<file path="src/rtl/video_timing_pkg.sv">
// Shared video timing definitions: level codes, PAL/NTSC line counts and
// line ranges, and the line-type enum used by the sync generator.
package video_timing_pkg;

   localparam logic [2:0] LVL_SYNC  = 3'b000;
   localparam logic [2:0] LVL_BLACK = 3'b001;
   localparam logic [2:0] LVL_GRAY0 = 3'b010;
   localparam logic [2:0] LVL_GRAY1 = 3'b011;
   localparam logic [2:0] LVL_GRAY2 = 3'b100;
   localparam logic [2:0] LVL_GRAY3 = 3'b101;
   localparam logic [2:0] LVL_GRAY4 = 3'b110;
   localparam logic [2:0] LVL_GRAY5 = 3'b111;

   localparam logic [8:0] PAL_LINES  = 9'd312;
   localparam logic [8:0] NTSC_LINES = 9'd262;

   // Last line (inclusive) of each region
   localparam logic [8:0] PAL_BROAD_LAST    = 9'd1;
   localparam logic [8:0] PAL_BS_LINE       = 9'd2;
   localparam logic [8:0] PAL_SHORT_LAST    = 9'd4;
   localparam logic [8:0] PAL_ACTIVE_LAST   = 9'd308;

   localparam logic [8:0] NTSC_SHORT0_LAST  = 9'd2;
   localparam logic [8:0] NTSC_BROAD_LAST   = 9'd5;
   localparam logic [8:0] NTSC_SHORT1_LAST  = 9'd8;
   localparam logic [8:0] NTSC_BLANK_LAST   = 9'd19;
   localparam logic [8:0] NTSC_ACTIVE_LAST  = 9'd261;

   typedef enum logic [2:0] {
      BROAD,
      BROAD_SHORT,
      SHORT,
      BLANK,
      ACTIVE
   } line_type_e;

   function automatic logic [8:0] frame_lines(input logic ntsc);
      return ntsc ? NTSC_LINES : PAL_LINES;
   endfunction

endpackage

</file>
<file path="src/rtl/video_line_classifier.sv">
// Combinational map of (mode, field, line) to the line type driving the
// sync pulse shape.
module video_line_classifier
   import video_timing_pkg::*;
(
   input  logic       mode_ntsc,
   input  logic       field,
   input  logic [8:0] line,
   output line_type_e line_type
);

   always_comb begin
      line_type = SHORT;
      // extra line of the odd field carries equalising pulses only
      if (field && (line == frame_lines(mode_ntsc))) begin
         line_type = SHORT;
      end else if (mode_ntsc) begin
         if (line <= NTSC_SHORT0_LAST)      line_type = SHORT;
         else if (line <= NTSC_BROAD_LAST)  line_type = BROAD;
         else if (line <= NTSC_SHORT1_LAST) line_type = SHORT;
         else if (line <= NTSC_BLANK_LAST)  line_type = BLANK;
         else if (line <= NTSC_ACTIVE_LAST) line_type = ACTIVE;
         else                               line_type = SHORT;
      end else begin
         if (line <= PAL_BROAD_LAST)        line_type = BROAD;
         else if (line == PAL_BS_LINE)      line_type = BROAD_SHORT;
         else if (line <= PAL_SHORT_LAST)   line_type = SHORT;
         else if (line <= PAL_ACTIVE_LAST)  line_type = ACTIVE;
         else                               line_type = SHORT;
      end
   end

endmodule

</file>
<file path="src/rtl/composite_sync_gen.sv">
// PAL/NTSC composite sync generator with pixel column, line and frame-start
// outputs. Interlaced fields are enabled by defining COMPOSITE_INTERLACE_EN.
module composite_sync_gen
   import video_timing_pkg::*;
#(
   parameter int HALF_LINE    = 64,
   parameter int HSYNC_LEN    = 9,
   parameter int ACTIVE_START = 21,
   parameter int ACTIVE_END   = 125,
   parameter int BROAD_LEN    = 55,
   parameter int EQ_LEN       = 5
) (
   input  logic                                        syn_clk,
   input  logic                                        rst_n,
   input  logic                                        mode_ntsc,
   output logic [2:0]                                  sync_signal,
   output logic                                        row_enable,
   output logic                                        vblank,
   output logic [$clog2(ACTIVE_END-ACTIVE_START)-1:0]  pix_x,
   output logic [8:0]                                  line_num,
   output logic                                        frame_start,
   output logic                                        field
);

   localparam int H_W   = $clog2(2*HALF_LINE);
   localparam int PIX_W = $clog2(ACTIVE_END-ACTIVE_START);
   // one spare bit so ACTIVE_END may equal the full line length
   localparam int C_W   = H_W + 1;

   localparam logic [C_W-1:0] H_LAST_C = C_W'(2*HALF_LINE-1);
   localparam logic [C_W-1:0] HALF_C   = C_W'(HALF_LINE);
   localparam logic [C_W-1:0] HSYNC_C  = C_W'(HSYNC_LEN);
   localparam logic [C_W-1:0] AST_C    = C_W'(ACTIVE_START);
   localparam logic [C_W-1:0] AEND_C   = C_W'(ACTIVE_END);
   localparam logic [C_W-1:0] BROAD_C  = C_W'(BROAD_LEN);
   localparam logic [C_W-1:0] EQ_C     = C_W'(EQ_LEN);

   logic [H_W-1:0]   h_q, h_d;
   logic [8:0]       line_q, line_d;
   logic             mode_q, mode_d;
   logic             field_q;
   logic [8:0]       last_line;
   line_type_e       line_type;

   logic [C_W-1:0]   h_c, hp_c;
   logic             in_sync, in_active;

   logic [2:0]       sync_q, sync_d;
   logic             row_q, row_d;
   logic             vblank_q, vblank_d;
   logic [PIX_W-1:0] pix_q, pix_d;
   logic [8:0]       line_num_q, line_num_d;
   logic             fs_q, fs_d;
   logic             field_out_q, field_out_d;

`ifdef COMPOSITE_INTERLACE_EN
   logic             field_d;
   assign last_line = frame_lines(mode_q) - 9'd1 + {8'd0, field_q};
`else
   assign field_q   = 1'b0;
   assign last_line = frame_lines(mode_q) - 9'd1;
`endif

   video_line_classifier u_classifier (
      .mode_ntsc (mode_q),
      .field     (field_q),
      .line      (line_q),
      .line_type (line_type)
   );

   assign h_c  = {1'b0, h_q};
   assign hp_c = (h_c >= HALF_C) ? (h_c - HALF_C) : h_c;

   always_comb begin
      h_d    = h_q + H_W'(1);
      line_d = line_q;
      mode_d = mode_q;
`ifdef COMPOSITE_INTERLACE_EN
      field_d = field_q;
`endif
      if (h_c == H_LAST_C) begin
         h_d = '0;
         if (line_q == last_line) begin
            line_d = '0;
            mode_d = mode_ntsc;
`ifdef COMPOSITE_INTERLACE_EN
            field_d = ~field_q;
`endif
         end else begin
            line_d = line_q + 9'd1;
         end
      end
   end

   always_comb begin
      in_sync   = 1'b0;
      in_active = 1'b0;
      case (line_type)
         BROAD:       in_sync = (hp_c < BROAD_C);
         BROAD_SHORT: in_sync = (h_c < HALF_C) ? (hp_c < BROAD_C) : (hp_c < EQ_C);
         SHORT:       in_sync = (hp_c < EQ_C);
         BLANK:       in_sync = (h_c < HSYNC_C);
         ACTIVE: begin
            in_sync   = (h_c < HSYNC_C);
            in_active = (h_c >= AST_C) && (h_c < AEND_C);
         end
         default: ;
      endcase
      sync_d      = (in_sync && !in_active) ? LVL_SYNC : LVL_BLACK;
      row_d       = in_active;
      pix_d       = in_active ? PIX_W'(h_c - AST_C) : '0;
      vblank_d    = (line_type != ACTIVE);
      line_num_d  = line_q;
      fs_d        = (h_q == '0) && (line_q == '0);
      field_out_d = field_q;
   end

   always_ff @(posedge syn_clk) begin
      if (!rst_n) begin
         h_q         <= '0;
         line_q      <= '0;
         mode_q      <= mode_ntsc;
         sync_q      <= LVL_BLACK;
         row_q       <= 1'b0;
         vblank_q    <= 1'b1;
         pix_q       <= '0;
         line_num_q  <= '0;
         fs_q        <= 1'b0;
         field_out_q <= 1'b0;
`ifdef COMPOSITE_INTERLACE_EN
         field_q     <= 1'b0;
`endif
      end else begin
         h_q         <= h_d;
         line_q      <= line_d;
         mode_q      <= mode_d;
         sync_q      <= sync_d;
         row_q       <= row_d;
         vblank_q    <= vblank_d;
         pix_q       <= pix_d;
         line_num_q  <= line_num_d;
         fs_q        <= fs_d;
         field_out_q <= field_out_d;
`ifdef COMPOSITE_INTERLACE_EN
         field_q     <= field_d;
`endif
      end
   end

   assign sync_signal = sync_q;
   assign row_enable  = row_q;
   assign vblank      = vblank_q;
   assign pix_x       = pix_q;
   assign line_num    = line_num_q;
   assign frame_start = fs_q;
   assign field       = field_out_q;

endmodule

</file>
<file path="config.mk">
export PLATFORM = asap7
export DESIGN_NAME = composite_sync_gen
export DESIGN_NICKNAME = d
export VERILOG_FILES = /design/src/rtl/video_timing_pkg.sv /design/src/rtl/video_line_classifier.sv /design/src/rtl/composite_sync_gen.sv
export SDC_FILE = /design/constraint.sdc
export NUM_CORES = 1
export LEC_CHECK = 0
export BUFFER_PORTS_ARGS = -buffer_cell BUFx2_ASAP7_75t_R
export CELL_PAD_IN_SITES_DETAIL_PLACEMENT = 0
export CELL_PAD_IN_SITES_GLOBAL_PLACEMENT = 2
export CORE_ASPECT_RATIO = 1.25
export CORE_MARGIN = 3
export CORE_UTILIZATION = 33
export CORNER = TC
export DETAILED_ROUTE_END_ITERATION = 16
export PLACE_DENSITY_LB_ADDON = 0.1
export SYNTH_ARGS = -nofsm -noshare
export SYNTH_HDL_FRONTEND = slang
export SYNTH_SLANG_ARGS = --single-unit
</file>
<file path="constraint.sdc">
# times in ps, capacitances in fF
create_clock -name syn_clk -period 290 [get_ports syn_clk]
set_input_delay 14.5 -clock syn_clk [delete_from_list [all_inputs] [get_ports syn_clk]]
set_output_delay 14.5 -clock syn_clk [all_outputs]
set_load 1 [all_outputs]
</file>
Yosys cells after proc, flatten, opt, wreduce, memory -nomap -nowiden
Cells that the tools add are included.
{"block": "word_totals", "out_inout_bits": 23, "inputBits": 3, "elab_cells": 71, "register_bits": 39}
{"block": "op_classes", "add_sub_neg": 5, "order_cmp": 15, "muxes": 20, "n_bitwise": 1, "n_reduce_logical": 11, "eq_ne": 10}
{"operator": "2-to-1 mux 3 bit", "n": 10}
{"operator": "less-or-equal comparator 9 x 3 -> 1 bit, second input constant", "n": 2}
{"operator": "less-or-equal comparator 9 bit, second input constant", "n": 2}
{"operator": "< comparator 7 bit, second input constant", "n": 2}
{"operator": "adder 9 x 1 -> 9 bit, second input constant", "n": 1}
{"operator": "equality test 9 x 2 -> 1 bit, second input constant", "n": 1}
{"operator": "equality test 9 bit", "n": 1}
{"operator": "less-or-equal comparator 9 x 1 -> 1 bit, second input constant", "n": 1}
{"operator": "less-or-equal comparator 9 x 2 -> 1 bit, second input constant", "n": 1}
{"operator": "less-or-equal comparator 9 x 4 -> 1 bit, second input constant", "n": 1}
{"operator": "less-or-equal comparator 9 x 5 -> 1 bit, second input constant", "n": 1}
{"operator": "zero test 9 bit", "n": 1}
{"operator": "2-to-1 mux 9 bit", "n": 1}
{"operator": "subtractor 9 x 1 -> 9 bit, second input constant", "n": 1}
{"operator": "< comparator 8 x 3 -> 1 bit, second input constant", "n": 1}
{"operator": "< comparator 8 x 6 -> 1 bit, second input constant", "n": 1}
{"operator": "2-to-1 mux 8 bit", "n": 1}
{"operator": "subtractor 7 x 7 -> 8 bit, second input constant", "n": 1}
{"operator": "adder 7 x 1 -> 7 bit, second input constant", "n": 1}
{"operator": "equality test 7 bit, second input constant", "n": 1}
{"operator": "greater-or-equal comparator 7 x 5 -> 1 bit, second input constant", "n": 1}
{"operator": "greater-or-equal comparator 7 bit, second input constant", "n": 1}
{"operator": "zero test 7 bit", "n": 1}
{"operator": "< comparator 7 x 4 -> 1 bit, second input constant", "n": 1}
{"operator": "15 further kinds", "n": 26}

Depth between registers and ports, before layout
Gate-level depths: netlist of run 1.
{"block": "logic_depth", "depth_word": 12, "mapped_depth": 8, "mapped_depth_nobuf": 6}

Hierarchy
A second synthesis of run 1 with hierarchy kept.
{"block": "hier_totals", "hier_cells": 211, "hier_area_um2": 25.894}
{"module": "composite_sync_gen", "area_per_inst_um2": 23.080, "n_inst": 1, "cells_each": 185, "seq_area_each_um2": 10.789}
{"module": "video_line_classifier", "area_per_inst_um2": 2.814, "n_inst": 1, "cells_each": 26, "seq_area_each_um2": 0.000}

Worst setup path before layout of run 1
No wires, ideal clock.
{"block": "synth_timing", "path_kind": "register to register", "from": "register h_q[0]", "to": "register line_q[8], in the netlist line_num_d[8]", "arrival_time_ps": 295.1, "setup_time_ps": 14.6, "path_slack_ps": -19.7, "synth_period_minus_slack_ps": 309.7, "path_stages_with_launch": 8, "required_ps": 275.4, "n_path_buf": 1, "path_cell_list": "DFFHQNx1 > BUFx6f > OR4x1 > OR4x1 > OR3x1 > OR3x1 > XNOR2x1 > AND2x4"}
{"block": "synth_between", "elab_chain_len": 1}
{"element": "start: declaration", "line": "composite_sync_gen.sv:38", "text": "logic [H_W-1:0] h_q, h_d;"}
{"element": "start signal: assignment", "line": "composite_sync_gen.sv:120", "text": "h_q <= '0;"}
{"element": "start signal: assignment", "line": "composite_sync_gen.sv:134", "text": "h_q <= h_d;"}
{"element": "equality test 7 bit", "line": "composite_sync_gen.sv:81", "text": "if (h_c == H_LAST_C) begin"}
{"element": "end signal: assignment", "line": "composite_sync_gen.sv:135", "text": "line_q <= line_d;"}
{"element": "end: declaration", "line": "composite_sync_gen.sv:39", "text": "logic [8:0] line_q, line_d;"}
No other way between the ends.
A chain may end at the register's enable or synchronous reset.

Worst setup path in the final report of run 1
{"block": "layout_timing", "from": "register line_q[4], in the netlist line_num_d[4]", "to": "register sync_q[0], in the netlist sync_signal[0]"}
{"block": "layout_between", "elab_chain_len": 12, "word_cells_on_any_way": 30, "classes_between": "order compare: 8; eq/ne: 5; mux: 13; reduce/logical: 4"}
{"element": "less-or-equal comparator 9 bit", "line": "video_line_classifier.sv:22", "text": "else if (line <= NTSC_ACTIVE_LAST) line_type = ACTIVE;"}
{"element": "2-to-1 mux 3 bit", "line": "video_line_classifier.sv:22"}
{"element": "2-to-1 mux 3 bit", "line": "video_line_classifier.sv:21", "text": "else if (line <= NTSC_BLANK_LAST) line_type = BLANK;"}
{"element": "2-to-1 mux 3 bit", "line": "video_line_classifier.sv:20", "text": "else if (line <= NTSC_SHORT1_LAST) line_type = SHORT;"}
{"element": "2-to-1 mux 3 bit", "line": "video_line_classifier.sv:19", "text": "else if (line <= NTSC_BROAD_LAST) line_type = BROAD;"}
{"element": "2-to-1 mux 3 bit", "line": "video_line_classifier.sv:18", "text": "if (line <= NTSC_SHORT0_LAST) line_type = SHORT;"}
{"element": "2-to-1 mux 3 bit (*)", "line": "video_line_classifier.sv:17", "text": "end else if (mode_ntsc) begin"}
{"element": "equality test 3 bit / equality test 3 x 2 -> 1 bit (equally long branches)", "line": "composite_sync_gen.sv:98", "text": "case (line_type)"}
{"element": "OR reduction 2 bit (no source line) / 2-to-1 mux 1 bit (equally long branches)"}
{"element": "case mux 1 bit (4 select lines) / zero test 1 bit (equally long branches)", "line": "composite_sync_gen.sv:98, composite_sync_gen.sv:109"}
{"element": "logical AND 1 bit (*)", "line": "composite_sync_gen.sv:109", "text": "sync_d = (in_sync && !in_active) ? LVL_SYNC : LVL_BLACK;"}
{"element": "2-to-1 mux 1 bit (*)", "line": "composite_sync_gen.sv:109"}
{"element": "end signal: assignment", "line": "composite_sync_gen.sv:137", "text": "sync_q <= sync_d;"}
{"element": "end: declaration", "line": "composite_sync_gen.sv:48", "text": "logic [2:0] sync_q, sync_d;"}
Every way passes the cells marked *; elsewhere a longest branch is shown, timed or not.

==> results.txt, run 1 <==
----------------------------------------------------
[Die]
  Core Box Area ... roughly 78 µm²
  Width of the die ... 14.1 µm
  Die Outline Area ... between 200 and 250 µm²
  Height of the chip ... about 16 µm
  Effective utilization at floorplan ... 0.345
  Number of top-level pins ... 26
  Floorplan row count ... 36

[Finish]
  Multi-input combinational cell area ... 13.1 µm²
  Number of inserted filler cells in the final layout ... slightly above 400
  Number of diodes ... 0
  Net total in the final layout ... about 270
  Fraction of final layout cells with drive strength greater than 1 ... 0.426
  Non-filler cells in the finished layout ... approximately 340
  Register Area ... roughly 11 µm²
  Layout-stage area growth over the synthesis result ... 22.0%

[Critical path]
  Arrival @ worst endpoint ... around 340 ps
  Reg-to-reg slack, setup ... around 3.7 ps
  Startpoint of the lowest-slack register-to-register path ... line_num_d[4]$_SDFFE_PN0P_
  Worst path cell trace ... AND4x1, NAND3x1, AO32x1, OA211x2, OA211x2, OR3x1
  Worst Reg-to-Reg Cells ... 6
  Biggest cell delay along the critical path ... between 70 and 80 ps
  CP dominant cell by count ... OA211x2_ASAP7_75t_R
  Path type of the worst setup path ... reg -> reg
  Reg2reg end ... sync_signal[0]$_SDFF_PN1_
  Max stage delay cell, worst path ... DFFHQNx1_ASAP7_75t_R
  Crit end category ... flip-flop
  Crit Path Max Fanout ... 6
  Category of the worst setup path launch point ... flip-flop
  CP Data Required Time ... around 340 ps

[Detailed routing]
  Iter 0 DRT Violations ... 20
  Number of nets with antenna violations after detailed routing ... 0
  WL M4 ... 50 µm
  DRC viols ... 0
  M3 Routed Length ... ~280 µm
  Vias ... about 1900
  Detail-routed via count per cell ... around 5.6
  Average wire per cell in the routed design ... 1.64 µm
  Final wirelength ... approximately 550 µm
  Number of optimization iterations in the first detailed-route pass ... 2
  Wire length on M2 ... 213 µm

[Power and ir drop]
  Overall Power ... approximately 0.29 mW
  Pwr per Cell Area ... 8670 nW/µm²
  Share of total power in sequential cells ... 0.536
  Switching part of the total power ... 0.226
  Part of the total power dissipated in the clock network ... 0.394
  Worst voltage drop across the vdd grid ... between 3000 and 4000 µV
  Switching power total ... ~0.065 mW
  Leakage power total ... approximately 35 nW
  Internal Dissipation ... approximately 0.22 mW
  Fraction of power consumed by combinational cells ... 0.071

[GRT]
  Grt ovf ... 0
  Maximum number of pins on one net before global-route repair ... 15
  Total global routing track utilization ... 0.0293
  Via count of the first global-routing pass ... ~1800
  Wire length of the first global-routing pass ... between 800 and 900 µm

[CTS]
  Number of buffers added by the clock tree synthesis step ... 5
  Depth of the CTS H-tree ... 2
  Clk root buf ... BUFx2_ASAP7_75t_R
  Max Root-Sink Buffers ... 2
  Clock-pin slew on the worst setup and hold paths ... 37 ps
  Clock tree from TritonCTS ... done
  Latest clock arrival within the worst-skew pair ... between 50 and 60 ps
  Number of clock sinks ... 37

[Logic synthesis]
  Number of warning messages in the yosys log ... 1
  Post-Syn Instances ... 220
  Xor and xnor fraction of the mapped netlist area ... 0.0421
  Compound-gate portion of the synthesized area ... 0.156
  Post-synth top area cell ... DFFHQNx1_ASAP7_75t_R
  Cell area after synthesis ... roughly 27 µm²
  Simple-gate share of the synthesized area ... 0.285
  Most frequently used flop master after synthesis ... DFFHQNx1_ASAP7_75t_R
  Most common cell in the synthesized netlist ... DFFHQNx1_ASAP7_75t_R
  Leading cell types by total area after synthesis ... DFFHQNx1_ASAP7_75t_R 40%, AND2x2_ASAP7_75t_R 6.2%, INVx1_ASAP7_75t_R 5.3%, AND3x1_ASAP7_75t_R 5.2%, BUFx2_ASAP7_75t_R 5.1%
  Post-synthesis share of cell area spent on full adders, half adders and majority gates ... 0
  Avg Cell Area, Syn ... ~0.12 µm²
  Register bit count reported by yosys ... 37
  Largest family of logic cells by synthesized area ... simple AND/OR/NAND/NOR gates
  Number of distinct library cells after synthesis ... 28
  Share of the yosys chip area belonging to registers ... 0.399
  Share of synthesized registers carrying an async set or reset ... 0
  Top cells by count, synth ... 37 x DFFHQNx1_ASAP7_75t_R, 33 x INVx1_ASAP7_75t_R, 19 x AND2x2_ASAP7_75t_R, 19 x BUFx2_ASAP7_75t_R, 16 x AND3x1_ASAP7_75t_R
  Area fraction of the dominant cell type after synthesis ... 0.399

[Placed design]
  Placed cells ... between 300 and 400
  DP Wirelength ... about 450 µm
  # port buffers ... 22
  Placer congestion estimate ... approximately 0.52

[STA]
  Max Slew Vio Count ... 0
  Unrepaired setup endpoints after global routing ... no
  Final Hold Vio Count ... 0
  Setup violations, final ... 0
  Final critical delay including setup and external delays ... roughly 290 ps
  Worst Hold Slack ... roughly 5.0 ps
  Least-Margin Pin Slew ... roughly 53 ps
  Worst slew margin relative to its limit ... 0.836
  Post-Route Skew ... a little under 5 ps
  Crit share post-route ... 0.987
  Timing-limited maximum frequency ... 3.49 GHz

[Job]
  Number of max-cap violations ... 0

[Hold path]
  Critical hold path startpoint ... rst_n
  End point of the most critical hold path ... line_num_d[7]$_SDFFE_PN0P_
  Hold/Removal Path Class ... in -> reg
  Number of instances on the worst hold path ... 3

[Outcome]
  Result of the run ... complete, no violations

----------------------------------------------------
## per-stage QoR
stage | util | instance area [µm²] | setup TNS [ps] | worst slack, ps
2_1_floorplan | - | 27.1 | -34.2 | -19.2
3_3_place_gp | 0.398 | 31.1 | 0 | 4.56
3_5_place_dp | 0.398 | 31.1 | 0 | 0.0618
4_1_cts | 0.417 | 32.6 | 0 | 0.804
5_1_grt | 0.421 | 33.0 | 0 | 0.969
6_report | 0.421 | 33.0 | 0 | 3.66
## final cells by class
type	instances	share of cell area
repair buffers	54	0.132
clock inverters	1	0.00221
multi-input cells	128	0.397
inverters	33	0.0442
well taps	72	0.0637
tie cells	3	0.00398
flip-flops and latches	37	0.329
clock buffers	7	0.0279
## worst max-delay path by stage
stage | startpoint | endpoint | slack, ps
finish | line_num_d[4]$_SDFFE_PN0P_ | sync_signal[0]$_SDFF_PN1_ | 4
global route | line_num_d[3]$_SDFFE_PN0P_ | sync_signal[0]$_SDFF_PN1_ | 1
CTS | line_num_d[1]$_SDFFE_PN0P_ | line_num_d[8]$_SDFFE_PN0P_ | 0.8
detailed placement | line_num_d[2]$_SDFFE_PN0P_ | sync_signal[0]$_SDFF_PN1_ | 0.06
global placement | line_num_d[2]$_SDFFE_PN0P_ | sync_signal[0]$_SDFF_PN1_ | 5
floorplan | h_q[0]$_SDFF_PP0_ | line_num_d[8]$_SDFFE_PN0P_ | -19
## worst max-delay path, delay by kind of cell, from the launching register on
family	cells	cell delay (ps)
and+or+nand+nor	3	87
DFF	1	76
AOI/OAI and AO/OA	3	121
## registers in the layout, summed over array words and instances, names as in the netlist
| signal | cells |
|---|---|
| frame_start | 1 |
| h_q | 7 |
| line_num | 9 |
| line_num_d | 9 |
| mode_q | 1 |
| pix_x | 7 |
| row_enable | 1 |
| sync_signal | 1 |
| vblank | 1 |
## layer usage
metal / vias to the layer above / part of all wire / GRT usage
M1: 791 / - / -
M2: 985 / 0.39 / 0.0579
M3: 86 / 0.50 / 0.0623
M4: 19 / 0.091 / 0.0142
M5: 0 / 0.022 / 0.00712
M6: 0 / 0 / 0
M7: - / 0 / 0
## timing repair
item,4_1_cts,5_1_grt
setup buffers,2,3
resized for setup,1,5
endpoints found under the hold margin,8,0
setup endpoints to repair,2,8
hold buffers,4,0
pin swaps,0,5
## cell families after synthesis
family,Yosys count
compound gates,38
other cells,1
flops,37
simple gates,83
xor+xnor,7
buf+inv,54
## power groups by stage
stage          logic [mW]  clock network (mW)  registers [mW]
2_1_floorplan      0.0173                   0           0.160
3_3_place_gp       0.0194                   0           0.160
3_5_place_dp       0.0193                   0           0.160
4_1_cts            0.0203               0.116           0.153
5_1_grt            0.0215               0.118           0.153
6_report           0.0202               0.112           0.153
## layout by cell type (no fill, tap or decap), types with 2 or more instances in the layout
master	synthesis	routed
INVx1_ASAP7_75t_R	33	32
AOI21x1_ASAP7_75t_R	4	4
OR3x1_ASAP7_75t_R	9	9
OR2x2_ASAP7_75t_R	4	4
TIELOx1_ASAP7_75t_R	1	3
BUFx2_ASAP7_75t_R	19	31
XNOR2x2_ASAP7_75t_R	4	4
NAND3x1_ASAP7_75t_R	2	2
BUFx3_ASAP7_75t_R	0	28
OAI21x1_ASAP7_75t_R	6	6
AND2x2_ASAP7_75t_R	19	19
OR4x1_ASAP7_75t_R	4	4
OA211x2_ASAP7_75t_R	4	4
DFFHQNx1_ASAP7_75t_R	37	34
NAND2x1_ASAP7_75t_R	11	11
AOI211x1_ASAP7_75t_R	3	3
OA21x2_ASAP7_75t_R	9	9
AO21x1_ASAP7_75t_R	10	10
NOR2x1_ASAP7_75t_R	6	6
DFFHQNx2_ASAP7_75t_R	0	3
AND4x1_ASAP7_75t_R	9	8
XOR2x2_ASAP7_75t_R	2	2
AND3x1_ASAP7_75t_R	16	15
No activity file was read; power rests on OpenSTA's default activity.
==> inputs of run 2 (changes only) <==
==> constraint.sdc (replaced) <==
# times in ps, capacitances in fF
create_clock -name syn_clk -period 250 [get_ports syn_clk]
set_input_delay 12.5 -clock syn_clk [delete_from_list [all_inputs] [get_ports syn_clk]]
set_output_delay 12.5 -clock syn_clk [all_outputs]
set_load 1 [all_outputs]
==> run 2 against run 1 <==
Effect of this change: the flow now finishes with violations (setup timing); die area did not move; total power rose by 9.9%; global-route usage rose by 0.28 points; register-to-register slack got worse by 31 ps; clock skew barely moved; cell count rose by 8.1%; utilization rose by 3.8 points; clock-buffer cell count rose by 1; routed wire length rose by 6.4%; design area rose by 9.1%; via count rose by 5.1%; sequential power rose by 16%; largest cell class unchanged; largest power group unchanged; highest routed layer unchanged.
==> results.txt, run 2 (synthesis results as in run 1) <==
----------------------------------------------------
[Finish]
  Number of diodes ... 0 (unchanged)
  Most frequent cells in the layout ... 53 x BUFx3_ASAP7_75t_R, 36 x DFFHQNx1_ASAP7_75t_R, 31 x INVx1_ASAP7_75t_R, 30 x BUFx2_ASAP7_75t_R, 15 x AND3x1_ASAP7_75t_R (was 34 x DFFHQNx1_ASAP7_75t_R, 32 x INVx1_ASAP7_75t_R, 31 x BUFx2_ASAP7_75t_R, 28 x BUFx3_ASAP7_75t_R, 19 x AND2x2_ASAP7_75t_R)
  Most common cell after layout, fill and taps aside ... BUFx3_ASAP7_75t_R (was DFFHQNx1_ASAP7_75t_R)
  Fraction of final layout cells with drive strength greater than 1 ... 0.476 (was 0.426)
  Layout-stage area growth over the synthesis result ... 33.0% (was 22.0%)
  Net total in the final layout ... 292 (was 265)

[CTS]
  Depth of the CTS H-tree ... 2 (unchanged)
  Max Root-Sink Buffers ... 2 (unchanged)
  Clk root buf ... BUFx2_ASAP7_75t_R (unchanged)
  Latest clock arrival within the worst-skew pair ... 53 ps (was 54 ps)
  Number of buffers added by the clock tree synthesis step ... 5 (unchanged)
  Number of clock sinks ... 37 (unchanged)
  Clock tree from TritonCTS ... done (unchanged)
  Clock-pin slew on the worst setup and hold paths ... 36 ps (was 37 ps)

[STA]
  Worst setup margin ... -27.0 ps (was 3.66 ps)
  Unrepaired setup endpoints after global routing ... yes (was no)
  Max Slew Vio Count ... 0 (unchanged)
  Timing-limited maximum frequency ... 3.61 GHz (was 3.49 GHz)
  Final critical delay including setup and external delays ... 277 ps (was 286 ps)
  Worst slew margin relative to its limit ... 0.811 (was 0.836)
  Final Hold Vio Count ... 0 (unchanged)
  Crit share post-route ... 1.11 (was 0.987)
  Post-Route Skew ... 4.88 ps (was 4.85 ps)
  Least-Margin Pin Slew ... 60.4 ps (was 52.6 ps)
  Setup violations, final ... 18 (was 0)

[Critical path]
  Startpoint of the lowest-slack register-to-register path ... line_num_d[2]$_SDFFE_PN0P_ (was line_num_d[4]$_SDFFE_PN0P_)
  Arrival @ worst endpoint ... 329 ps (was 340 ps)
  Reg-to-reg slack, setup ... -27 ps (was 4 ps)
  Path type of the worst setup path ... reg -> reg (unchanged)
  Worst path cell trace ... BUFx3, AND4x1, NAND3x1, AO32x1, OA211x2, OA211x2, OR3x1 (was AND4x1, NAND3x1, AO32x1, OA211x2, OA211x2, OR3x1)
  CP Data Required Time ... 302 ps (was 344 ps)
  Worst Reg-to-Reg Cells ... 7 (was 6)
  Reg2reg end ... sync_signal[0]$_SDFF_PN1_ (unchanged)
  Top Family by Delay on Critical Path ... compound AO/OA/AOI/OAI gates (unchanged)
  Crit end category ... flip-flop (unchanged)
  Buffering stage count on the worst path with inverters included ... 1 (was 0)
  Category of the worst setup path launch point ... flip-flop (unchanged)
  Crit Path Max Fanout ... 5 (was 6)
  CP dominant cell by count ... OA211x2_ASAP7_75t_R (unchanged)
  Max stage delay cell, worst path ... DFFHQNx2_ASAP7_75t_R (was DFFHQNx1_ASAP7_75t_R)
  Biggest cell delay along the critical path ... 71 ps (was 76 ps)

[Die]
  Floorplan row count ... 36 (unchanged)
  Die Outline Area ... 227 µm² (unchanged)
  Width of the die ... 14.1 µm (unchanged)
  Number of top-level pins ... 26 (unchanged)
  Effective utilization at floorplan ... 0.345 (unchanged)
  Core Box Area ... 78.2 µm² (unchanged)
  Height of the chip ... 16.1 µm (unchanged)

[Power and ir drop]
  Internal Dissipation ... 0.242 mW (was 0.221 mW)
  Part of the total power dissipated in the clock network ... 0.349 (was 0.394)
  Overall Power ... 0.314 mW (was 0.286 mW)
  Worst voltage drop across the vdd grid ... 2150 µV (was 3710 µV)
  Switching power total ... 0.0724 mW (was 0.0646 mW)
  Share of total power in sequential cells ... 0.566 (was 0.536)
  Pwr per Cell Area ... 8740 nW/µm² (was 8670 nW/µm²)
  Leakage power total ... 41.6 nW (was 35.1 nW)
  Switching part of the total power ... 0.231 (was 0.226)
  Fraction of power consumed by combinational cells ... 0.085 (was 0.071)

[Detailed routing]
  Detail-routed via count per cell ... 5.46 (was 5.61)
  Vias ... 1977 (was 1881)
  Wire length on M2 ... 197 µm (was 213 µm)
  M3 Routed Length ... 333 µm (was 275 µm)
  WL M4 ... 42 µm (was 50 µm)
  Iter 0 DRT Violations ... 42 (was 20)
  Top metal layer carrying routed signals ... M5 (unchanged)
  Number of nets with antenna violations after detailed routing ... 0 (unchanged)
  Final wirelength ... 586 µm (was 551 µm)
  Number of optimization iterations in the first detailed-route pass ... 2 (unchanged)
  DRC viols ... 0 (unchanged)
  Average wire per cell in the routed design ... 1.62 µm (was 1.64 µm)

[Placed design]
  Placer congestion estimate ... 0.515 (was 0.516)
  DP Wirelength ... 476 µm (was 448 µm)
  # port buffers ... 22 (unchanged)
  Post-Place Setup Slack ... -30.0 ps (was 0.0618 ps)

[GRT]
  Via count of the first global-routing pass ... 1983 (was 1792)
  Grt ovf ... 0 (unchanged)
  Maximum number of pins on one net before global-route repair ... 17 (was 15)
  Total global routing track utilization ... 0.0321 (was 0.0293)
  Wire length of the first global-routing pass ... 939 µm (was 863 µm)

[Hold path]
  Number of instances on the worst hold path ... 4 (was 3)
  Hold/Removal Path Class ... in -> reg (unchanged)
  End point of the most critical hold path ... mode_q$_DFFE_PP_ (was line_num_d[7]$_SDFFE_PN0P_)
  Critical hold path startpoint ... mode_ntsc (was rst_n)

[Outcome]
  Result of the run ... finished with violations (was complete, no violations)
  Failing checks ... setup timing

[Job]
  Number of max-cap violations ... 0 (unchanged)

----------------------------------------------------
-- run 2: changes by cell type in the layout (fill, tap and decap cells not counted), sizes merged --
cell | before | now
BUF | 61 | 89
INV | 34 | 33
-- run 2: cell type report --
| class | count | area [µm²] |
|---|---|---|
| clock buffer | 8 | 0.802 |
| inverter | 33 | 1.47 |
| sequential | 37 | 10.8 |
| timing repair buffer | 81 | 6.90 |
| multi-input combinational | 128 | 13.7 |
| tap | 72 | 2.10 |
| tie | 3 | 0.131 |
| fill | 445 | 42.3 |
-- run 2: power by group through the flow --
| stage | logic, mW | clock network [mW] | registers [mW] |
|---|---|---|---|
| 5_1_grt | 0.0281 | 0.117 | 0.178 |
| 3_5_place_dp | 0.0244 | 0 | 0.186 |
| 4_1_cts | 0.0268 | 0.113 | 0.178 |
| 3_3_place_gp | 0.0244 | 0 | 0.186 |
| 6_report | 0.0267 | 0.110 | 0.178 |
| 2_1_floorplan | 0.0200 | 0 | 0.185 |
-- run 2: worst max path at each step --
stage | startpoint | to | cells after the start
6_report | line_num_d[2]$_SDFFE_PN0P_ | sync_signal[0]$_SDFF_PN1_ | 7
5_1_grt | line_num_d[2]$_SDFFE_PN0P_ | sync_signal[0]$_SDFF_PN1_ | 7
4_1_cts | line_num_d[7]$_SDFFE_PN0P_ | sync_signal[0]$_SDFF_PN1_ | 6
3_5_place_dp | line_num_d[2]$_SDFFE_PN0P_ | sync_signal[0]$_SDFF_PN1_ | 6
3_3_place_gp | line_num_d[2]$_SDFFE_PN0P_ | line_num_d[8]$_SDFFE_PN0P_ | 6
2_1_floorplan | h_q[0]$_SDFF_PP0_ | line_num_d[8]$_SDFFE_PN0P_ | 7
-- run 2: metal layers --
metal  track usage  up-vias
M7               0        -
M6               0        0
M5         0.00817        0
M4          0.0135       22
M3          0.0773       66
M2          0.0542     1044
M1               -      845
-- run 2: worst reg2reg max path, stage delays in order, from the launching register on --
cell and delay [ps]:
DFFHQNx2_ASAP7_75t_R 71, BUFx3_ASAP7_75t_R 25, AND4x1_ASAP7_75t_R 36, NAND3x1_ASAP7_75t_R 12, AO32x1_ASAP7_75t_R 36, OA211x2_ASAP7_75t_R 38, OA211x2_ASAP7_75t_R 32, OR3x1_ASAP7_75t_R 27
-- run 2: through the flow --
| step | cells | setup TNS, ps | hold WS [ps] | cell area, µm² | util |
|---|---|---|---|---|---|
| 5_1_grt | 362 | -341 | 4.16 | 35.9 | 0.460 |
| 4_1_cts | 361 | -212 | 5.88 | 35.9 | 0.458 |
| 2_1_floorplan | 222 | -323 | 20.7 | 27.6 | - |
| 3_3_place_gp | 337 | -281 | 37.9 | 33.0 | 0.422 |
| 6_report | 362 | -216 | 8.25 | 35.9 | 0.460 |
| 3_5_place_dp | 337 | -304 | 38.0 | 33.0 | 0.422 |
-- run 2: timing repair --
item                       in CTS  in global routing
gates resized for setup        12                  0
pin swaps                      24                  3
hold endpoints to repair       12                  0
hold buffers                    3                  0
setup buffers                  14                  1
setup endpoints to repair      20                 19
==> inputs of run 3 (changes only) <==
--- a/config.mk
+++ b/config.mk
@@ -16,4 +16,6 @@
 export PLACE_DENSITY_LB_ADDON = 0.1
 export SYNTH_ARGS = -nofsm -noshare
 export SYNTH_HDL_FRONTEND = slang
+export SYNTH_HIERARCHICAL = 1
+export SYNTH_MINIMUM_KEEP_SIZE = 0
 export SYNTH_SLANG_ARGS = --single-unit
==> run 3 against run 2 <==
Effect of this change: clock skew up 0.97 ps; combinational power down 4%; critical path type unchanged; register-to-register slack worse by 63 ps; the flow still finishes with violations (setup timing); largest cell class unchanged; die area down 2.5%; utilization down 0.47 points.
==> results.txt, run 3 <==
----------------------------------------------------
[Critical path]
  Biggest cell delay along the critical path ... 64 ps (was 71 ps)
  Startpoint of the lowest-slack register-to-register path ... line_num_d[6]$_SDFFE_PN0P_ (was line_num_d[2]$_SDFFE_PN0P_)
  CP Data Required Time ... 300 ps (was 302 ps)
  Reg-to-reg slack, setup ... -90 ps (was -27 ps)
  Path type of the worst setup path ... reg -> reg (unchanged)
  Worst path cell trace ... INVx2, OR4x2, OR4x1, NAND3x1, BUFx3, BUFx3, OAI21x1, AND3x1, OA211x2, AND2x2 (was BUFx3, AND4x1, NAND3x1, AO32x1, OA211x2, OA211x2, OR3x1)
  CP dominant cell by count ... BUFx3_ASAP7_75t_R (was OA211x2_ASAP7_75t_R)
  Reg2reg end ... pix_x[1]$_SDFF_PN0_ (was sync_signal[0]$_SDFF_PN1_)
  Crit end category ... flip-flop (unchanged)
  Category of the worst setup path launch point ... flip-flop (unchanged)
  Arrival @ worst endpoint ... 390 ps (was 329 ps)
  Worst Reg-to-Reg Cells ... 10 (was 7)
  Max stage delay cell, worst path ... DFFHQNx1_ASAP7_75t_R (was DFFHQNx2_ASAP7_75t_R)
  Crit Path Max Fanout ... 7 (was 5)

[Outcome]
  Failing checks ... setup timing (unchanged)
  Result of the run ... finished with violations (unchanged)

[Detailed routing]
  Number of optimization iterations in the first detailed-route pass ... 4 (was 2)
  Iter 0 DRT Violations ... 44 (was 42)
  Final wirelength ... 527 µm (was 586 µm)
  Vias ... 1858 (was 1977)
  Number of nets with antenna violations after detailed routing ... 0 (unchanged)
  M3 Routed Length ... 240 µm (was 333 µm)
  WL M4 ... 37 µm (was 42 µm)
  Detail-routed via count per cell ... 5.28 (was 5.46)
  DRC viols ... 0 (unchanged)
  Wire length on M2 ... 238 µm (was 197 µm)
  Average wire per cell in the routed design ... 1.50 µm (was 1.62 µm)

[STA]
  Crit share post-route ... 1.36 (was 1.11)
  Worst slew margin relative to its limit ... 0.815 (was 0.811)
  Setup violations, final ... 18 (unchanged)
  Final critical delay including setup and external delays ... 340 ps (was 277 ps)
  Unrepaired setup endpoints after global routing ... yes (unchanged)
  Worst Hold Slack ... 8.90 ps (was 8.25 ps)
  Total Negative Setup Slacks ... -886 ps (was -216 ps)
  Worst setup margin ... -90.1 ps (was -27.0 ps)
  Post-Route Skew ... 5.85 ps (was 4.88 ps)
  Max Slew Vio Count ... 0 (unchanged)
  Final Hold Vio Count ... 0 (unchanged)
  Least-Margin Pin Slew ... 59.3 ps (was 60.4 ps)
  Timing-limited maximum frequency ... 2.94 GHz (was 3.61 GHz)

[Finish]
  Most frequent cells in the layout ... 45 x BUFx3_ASAP7_75t_R, 37 x DFFHQNx1_ASAP7_75t_R, 33 x BUFx2_ASAP7_75t_R, 32 x INVx1_ASAP7_75t_R, 19 x AND2x2_ASAP7_75t_R (was 53 x BUFx3_ASAP7_75t_R, 36 x DFFHQNx1_ASAP7_75t_R, 31 x INVx1_ASAP7_75t_R, 30 x BUFx2_ASAP7_75t_R, 15 x AND3x1_ASAP7_75t_R)
  Net total in the final layout ... 284 (was 292)
  Non-filler cells in the finished layout ... 352 (was 362)
  Most common cell after layout, fill and taps aside ... BUFx3_ASAP7_75t_R (unchanged)
  Fraction of final layout cells with drive strength greater than 1 ... 0.472 (was 0.476)
  Number of diodes ... 0 (unchanged)
  Number of inserted filler cells in the final layout ... 414 (was 445)
  Layout-stage area growth over the synthesis result ... 30.9% (was 33.0%)
  Fraction of the core area covered by cells at the end of the flow ... 0.455 (was 0.460)

[Hold path]
  Hold/Removal Path Class ... in -> reg (unchanged)
  Number of instances on the worst hold path ... 4 (unchanged)
  End point of the most critical hold path ... mode_q$_DFFE_PP_ (unchanged)
  Critical hold path startpoint ... mode_ntsc (unchanged)

[Logic synthesis]
  Number of warning messages in the yosys log ... 33 (was 1)
  Share of synthesized registers carrying an async set or reset ... 0 (unchanged)
  Post-Syn Instances ... 211 (was 220)
  Most common cell in the synthesized netlist ... INVx1_ASAP7_75t_R (was DFFHQNx1_ASAP7_75t_R)
  Post-synth top area cell ... DFFHQNx1_ASAP7_75t_R (unchanged)
  Most frequently used flop master after synthesis ... DFFHQNx1_ASAP7_75t_R (unchanged)
  Area fraction of the dominant cell type after synthesis ... 0.417 (was 0.399)
  Leading cell types by total area after synthesis ... DFFHQNx1_ASAP7_75t_R 42%, AND2x2_ASAP7_75t_R 6.8%, INVx1_ASAP7_75t_R 6.8%, AND3x1_ASAP7_75t_R 6.1%, OAI21x1_ASAP7_75t_R 4.1% (was DFFHQNx1_ASAP7_75t_R 40%, AND2x2_ASAP7_75t_R 6.2%, INVx1_ASAP7_75t_R 5.3%, AND3x1_ASAP7_75t_R 5.2%, BUFx2_ASAP7_75t_R 5.1%)
  Avg Cell Area, Syn ... 0.123 µm² (about the same)
  Number of distinct library cells after synthesis ... 31 (was 28)
  Cell area after synthesis ... 25.9 µm² (was 27.0 µm²)
  Register bit count reported by yosys ... 37 (unchanged)
  Share of the yosys chip area belonging to registers ... 0.417 (was 0.399)
  Top cells by count, synth ... 40 x INVx1_ASAP7_75t_R, 37 x DFFHQNx1_ASAP7_75t_R, 20 x AND2x2_ASAP7_75t_R (was 37 x DFFHQNx1_ASAP7_75t_R, 33 x INVx1_ASAP7_75t_R, 19 x AND2x2_ASAP7_75t_R, 19 x BUFx2_ASAP7_75t_R, 16 x AND3x1_ASAP7_75t_R)

[Power and ir drop]
  Overall Power ... 0.289 mW (was 0.314 mW)
  Worst voltage drop across the vdd grid ... 2410 µV (was 2150 µV)
  Pwr per Cell Area ... 8530 nW/µm² (was 8740 nW/µm²)
  Leakage power total ... 38.0 nW (was 41.6 nW)

[Placed design]
  Placer congestion estimate ... 0.506 (was 0.515)
  DP Wirelength ... 434 µm (was 476 µm)
  # port buffers ... 22 (unchanged)
  Placed cells ... 332 (was 337)

[Die]
  Die Outline Area ... 221 µm² (was 227 µm²)
  Floorplan row count ... 35 (was 36)
  Width of the die ... 13.9 µm (was 14.1 µm)
  Number of top-level pins ... 26 (unchanged)
  Height of the chip ... 15.9 µm (was 16.1 µm)
  Effective utilization at floorplan ... 0.348 (was 0.345)
  Core Box Area ... 74.5 µm² (was 78.2 µm²)

[CTS]
  Number of clock sinks ... 37 (unchanged)
  Clk root buf ... BUFx2_ASAP7_75t_R (unchanged)
  Number of buffers added by the clock tree synthesis step ... 5 (unchanged)
  Max Root-Sink Buffers ... 2 (unchanged)
  Clock tree from TritonCTS ... done (unchanged)
  Latest clock arrival within the worst-skew pair ... 53 ps (about the same)
  Clock-pin slew on the worst setup and hold paths ... 35 ps (was 36 ps)
  Depth of the CTS H-tree ... 2 (unchanged)

[GRT]
  Via count of the first global-routing pass ... 1796 (was 1983)
  Grt ovf ... 0 (unchanged)
  Wire length of the first global-routing pass ... 854 µm (was 939 µm)
  Total global routing track utilization ... 0.0299 (was 0.0321)
  Maximum number of pins on one net before global-route repair ... 24 (was 17)

[Job]
  Number of max-cap violations ... 0 (unchanged)

----------------------------------------------------
[run 3: changes by cell type after synthesis, sizes merged, moves of 3 or more]
cell / before / now
OA21: 9 / 6
INV: 33 / 40
BUF: 21 / 10
OAI21: 6 / 9
OR4: 4 / 10
AOI21: 4 / 1
AO21: 10 / 6
[run 3: critical path: cells and delay by family, from the launching register on]
kind	cells	cell delay, ps
flops	1	64
simple gates	5	162
compound gates	2	60
buf+inv	3	50
[run 3: power breakdown]
| part | switching [mW] | leakage [nW] | internal [mW] |
|---|---|---|---|
| Sequential | 0.00100 | 8.13 | 0.176 |
| Combinational | 0.0130 | 29.3 | 0.0125 |
| Clock | 0.0539 | 0.546 | 0.0321 |
| Total | 0.0680 | 38.0 | 0.221 |
[run 3: cell families (layout without fill, tap and decap cells)]
group | after synthesis | in the layout | synth area share
xor+xnor | 6 | 6 | 0.0377
other cells | 1 | 3 | 0.00169
compound gates | 30 | 30 | 0.134
simple gates | 87 | 87 | 0.310
buf+inv | 50 | 119 | 0.0997
flops | 37 | 37 | 0.417
[run 3: metal layers]
metal,global-route usage,up-vias,share of wire
M4,0.0121,12,0.070
M2,0.0693,950,0.45
M6,0,0,0
M5,0.00751,0,0.019
M7,0,-,0
M3,0.0561,75,0.46
M1,-,821,-
[run 3: final cells by class]
cell class	count	area [µm²]	area share
Timing Repair Buffer	71	5.90	0.174
Clock buffer	8	0.583	0.0172
Tap cell	70	2.04	0.0602
Multi-Input combinational cell	123	12.6	0.371
Sequential cell	37	10.8	0.318
Inverter	40	1.87	0.0551
Tie cell	3	0.131	0.00387
[run 3: worst max path at each step]
stage | from | endpoint | cells after the start | slack, ps
finish | line_num_d[6]$_SDFFE_PN0P_ | pix_x[1]$_SDFF_PN0_ | 10 | -90
global route | line_num_d[6]$_SDFFE_PN0P_ | pix_x[1]$_SDFF_PN0_ | 9 | -100
CTS | line_num_d[6]$_SDFFE_PN0P_ | sync_signal[0]$_SDFF_PN1_ | 10 | -90
detailed placement | line_num_d[6]$_SDFFE_PN0P_ | sync_signal[0]$_SDFF_PN1_ | 10 | -91
global placement | line_num_d[7]$_SDFFE_PN0P_ | sync_signal[0]$_SDFF_PN1_ | 10 | -85
floorplan | line_num_d[1]$_SDFFE_PN0P_ | pix_x[6]$_SDFF_PN0_ | 10 | -96
[run 3: metrics by stage]
stage                     area (µm²)  setup WS, ps
after floorplan                 26.3         -95.8
after global placement          32.2         -85.1
after detailed placement        32.2         -90.9
after CTS                       33.8         -89.8
after global routing            33.9          -100
final                           33.9         -90.1
[run 3: timing repair]
item                       CTS  global route
pin swaps                   16            10
hold buffers                 3             0
setup endpoints to repair   14            19
resized for setup            4             0
setup buffers                8             1
hold endpoints to repair     2             0
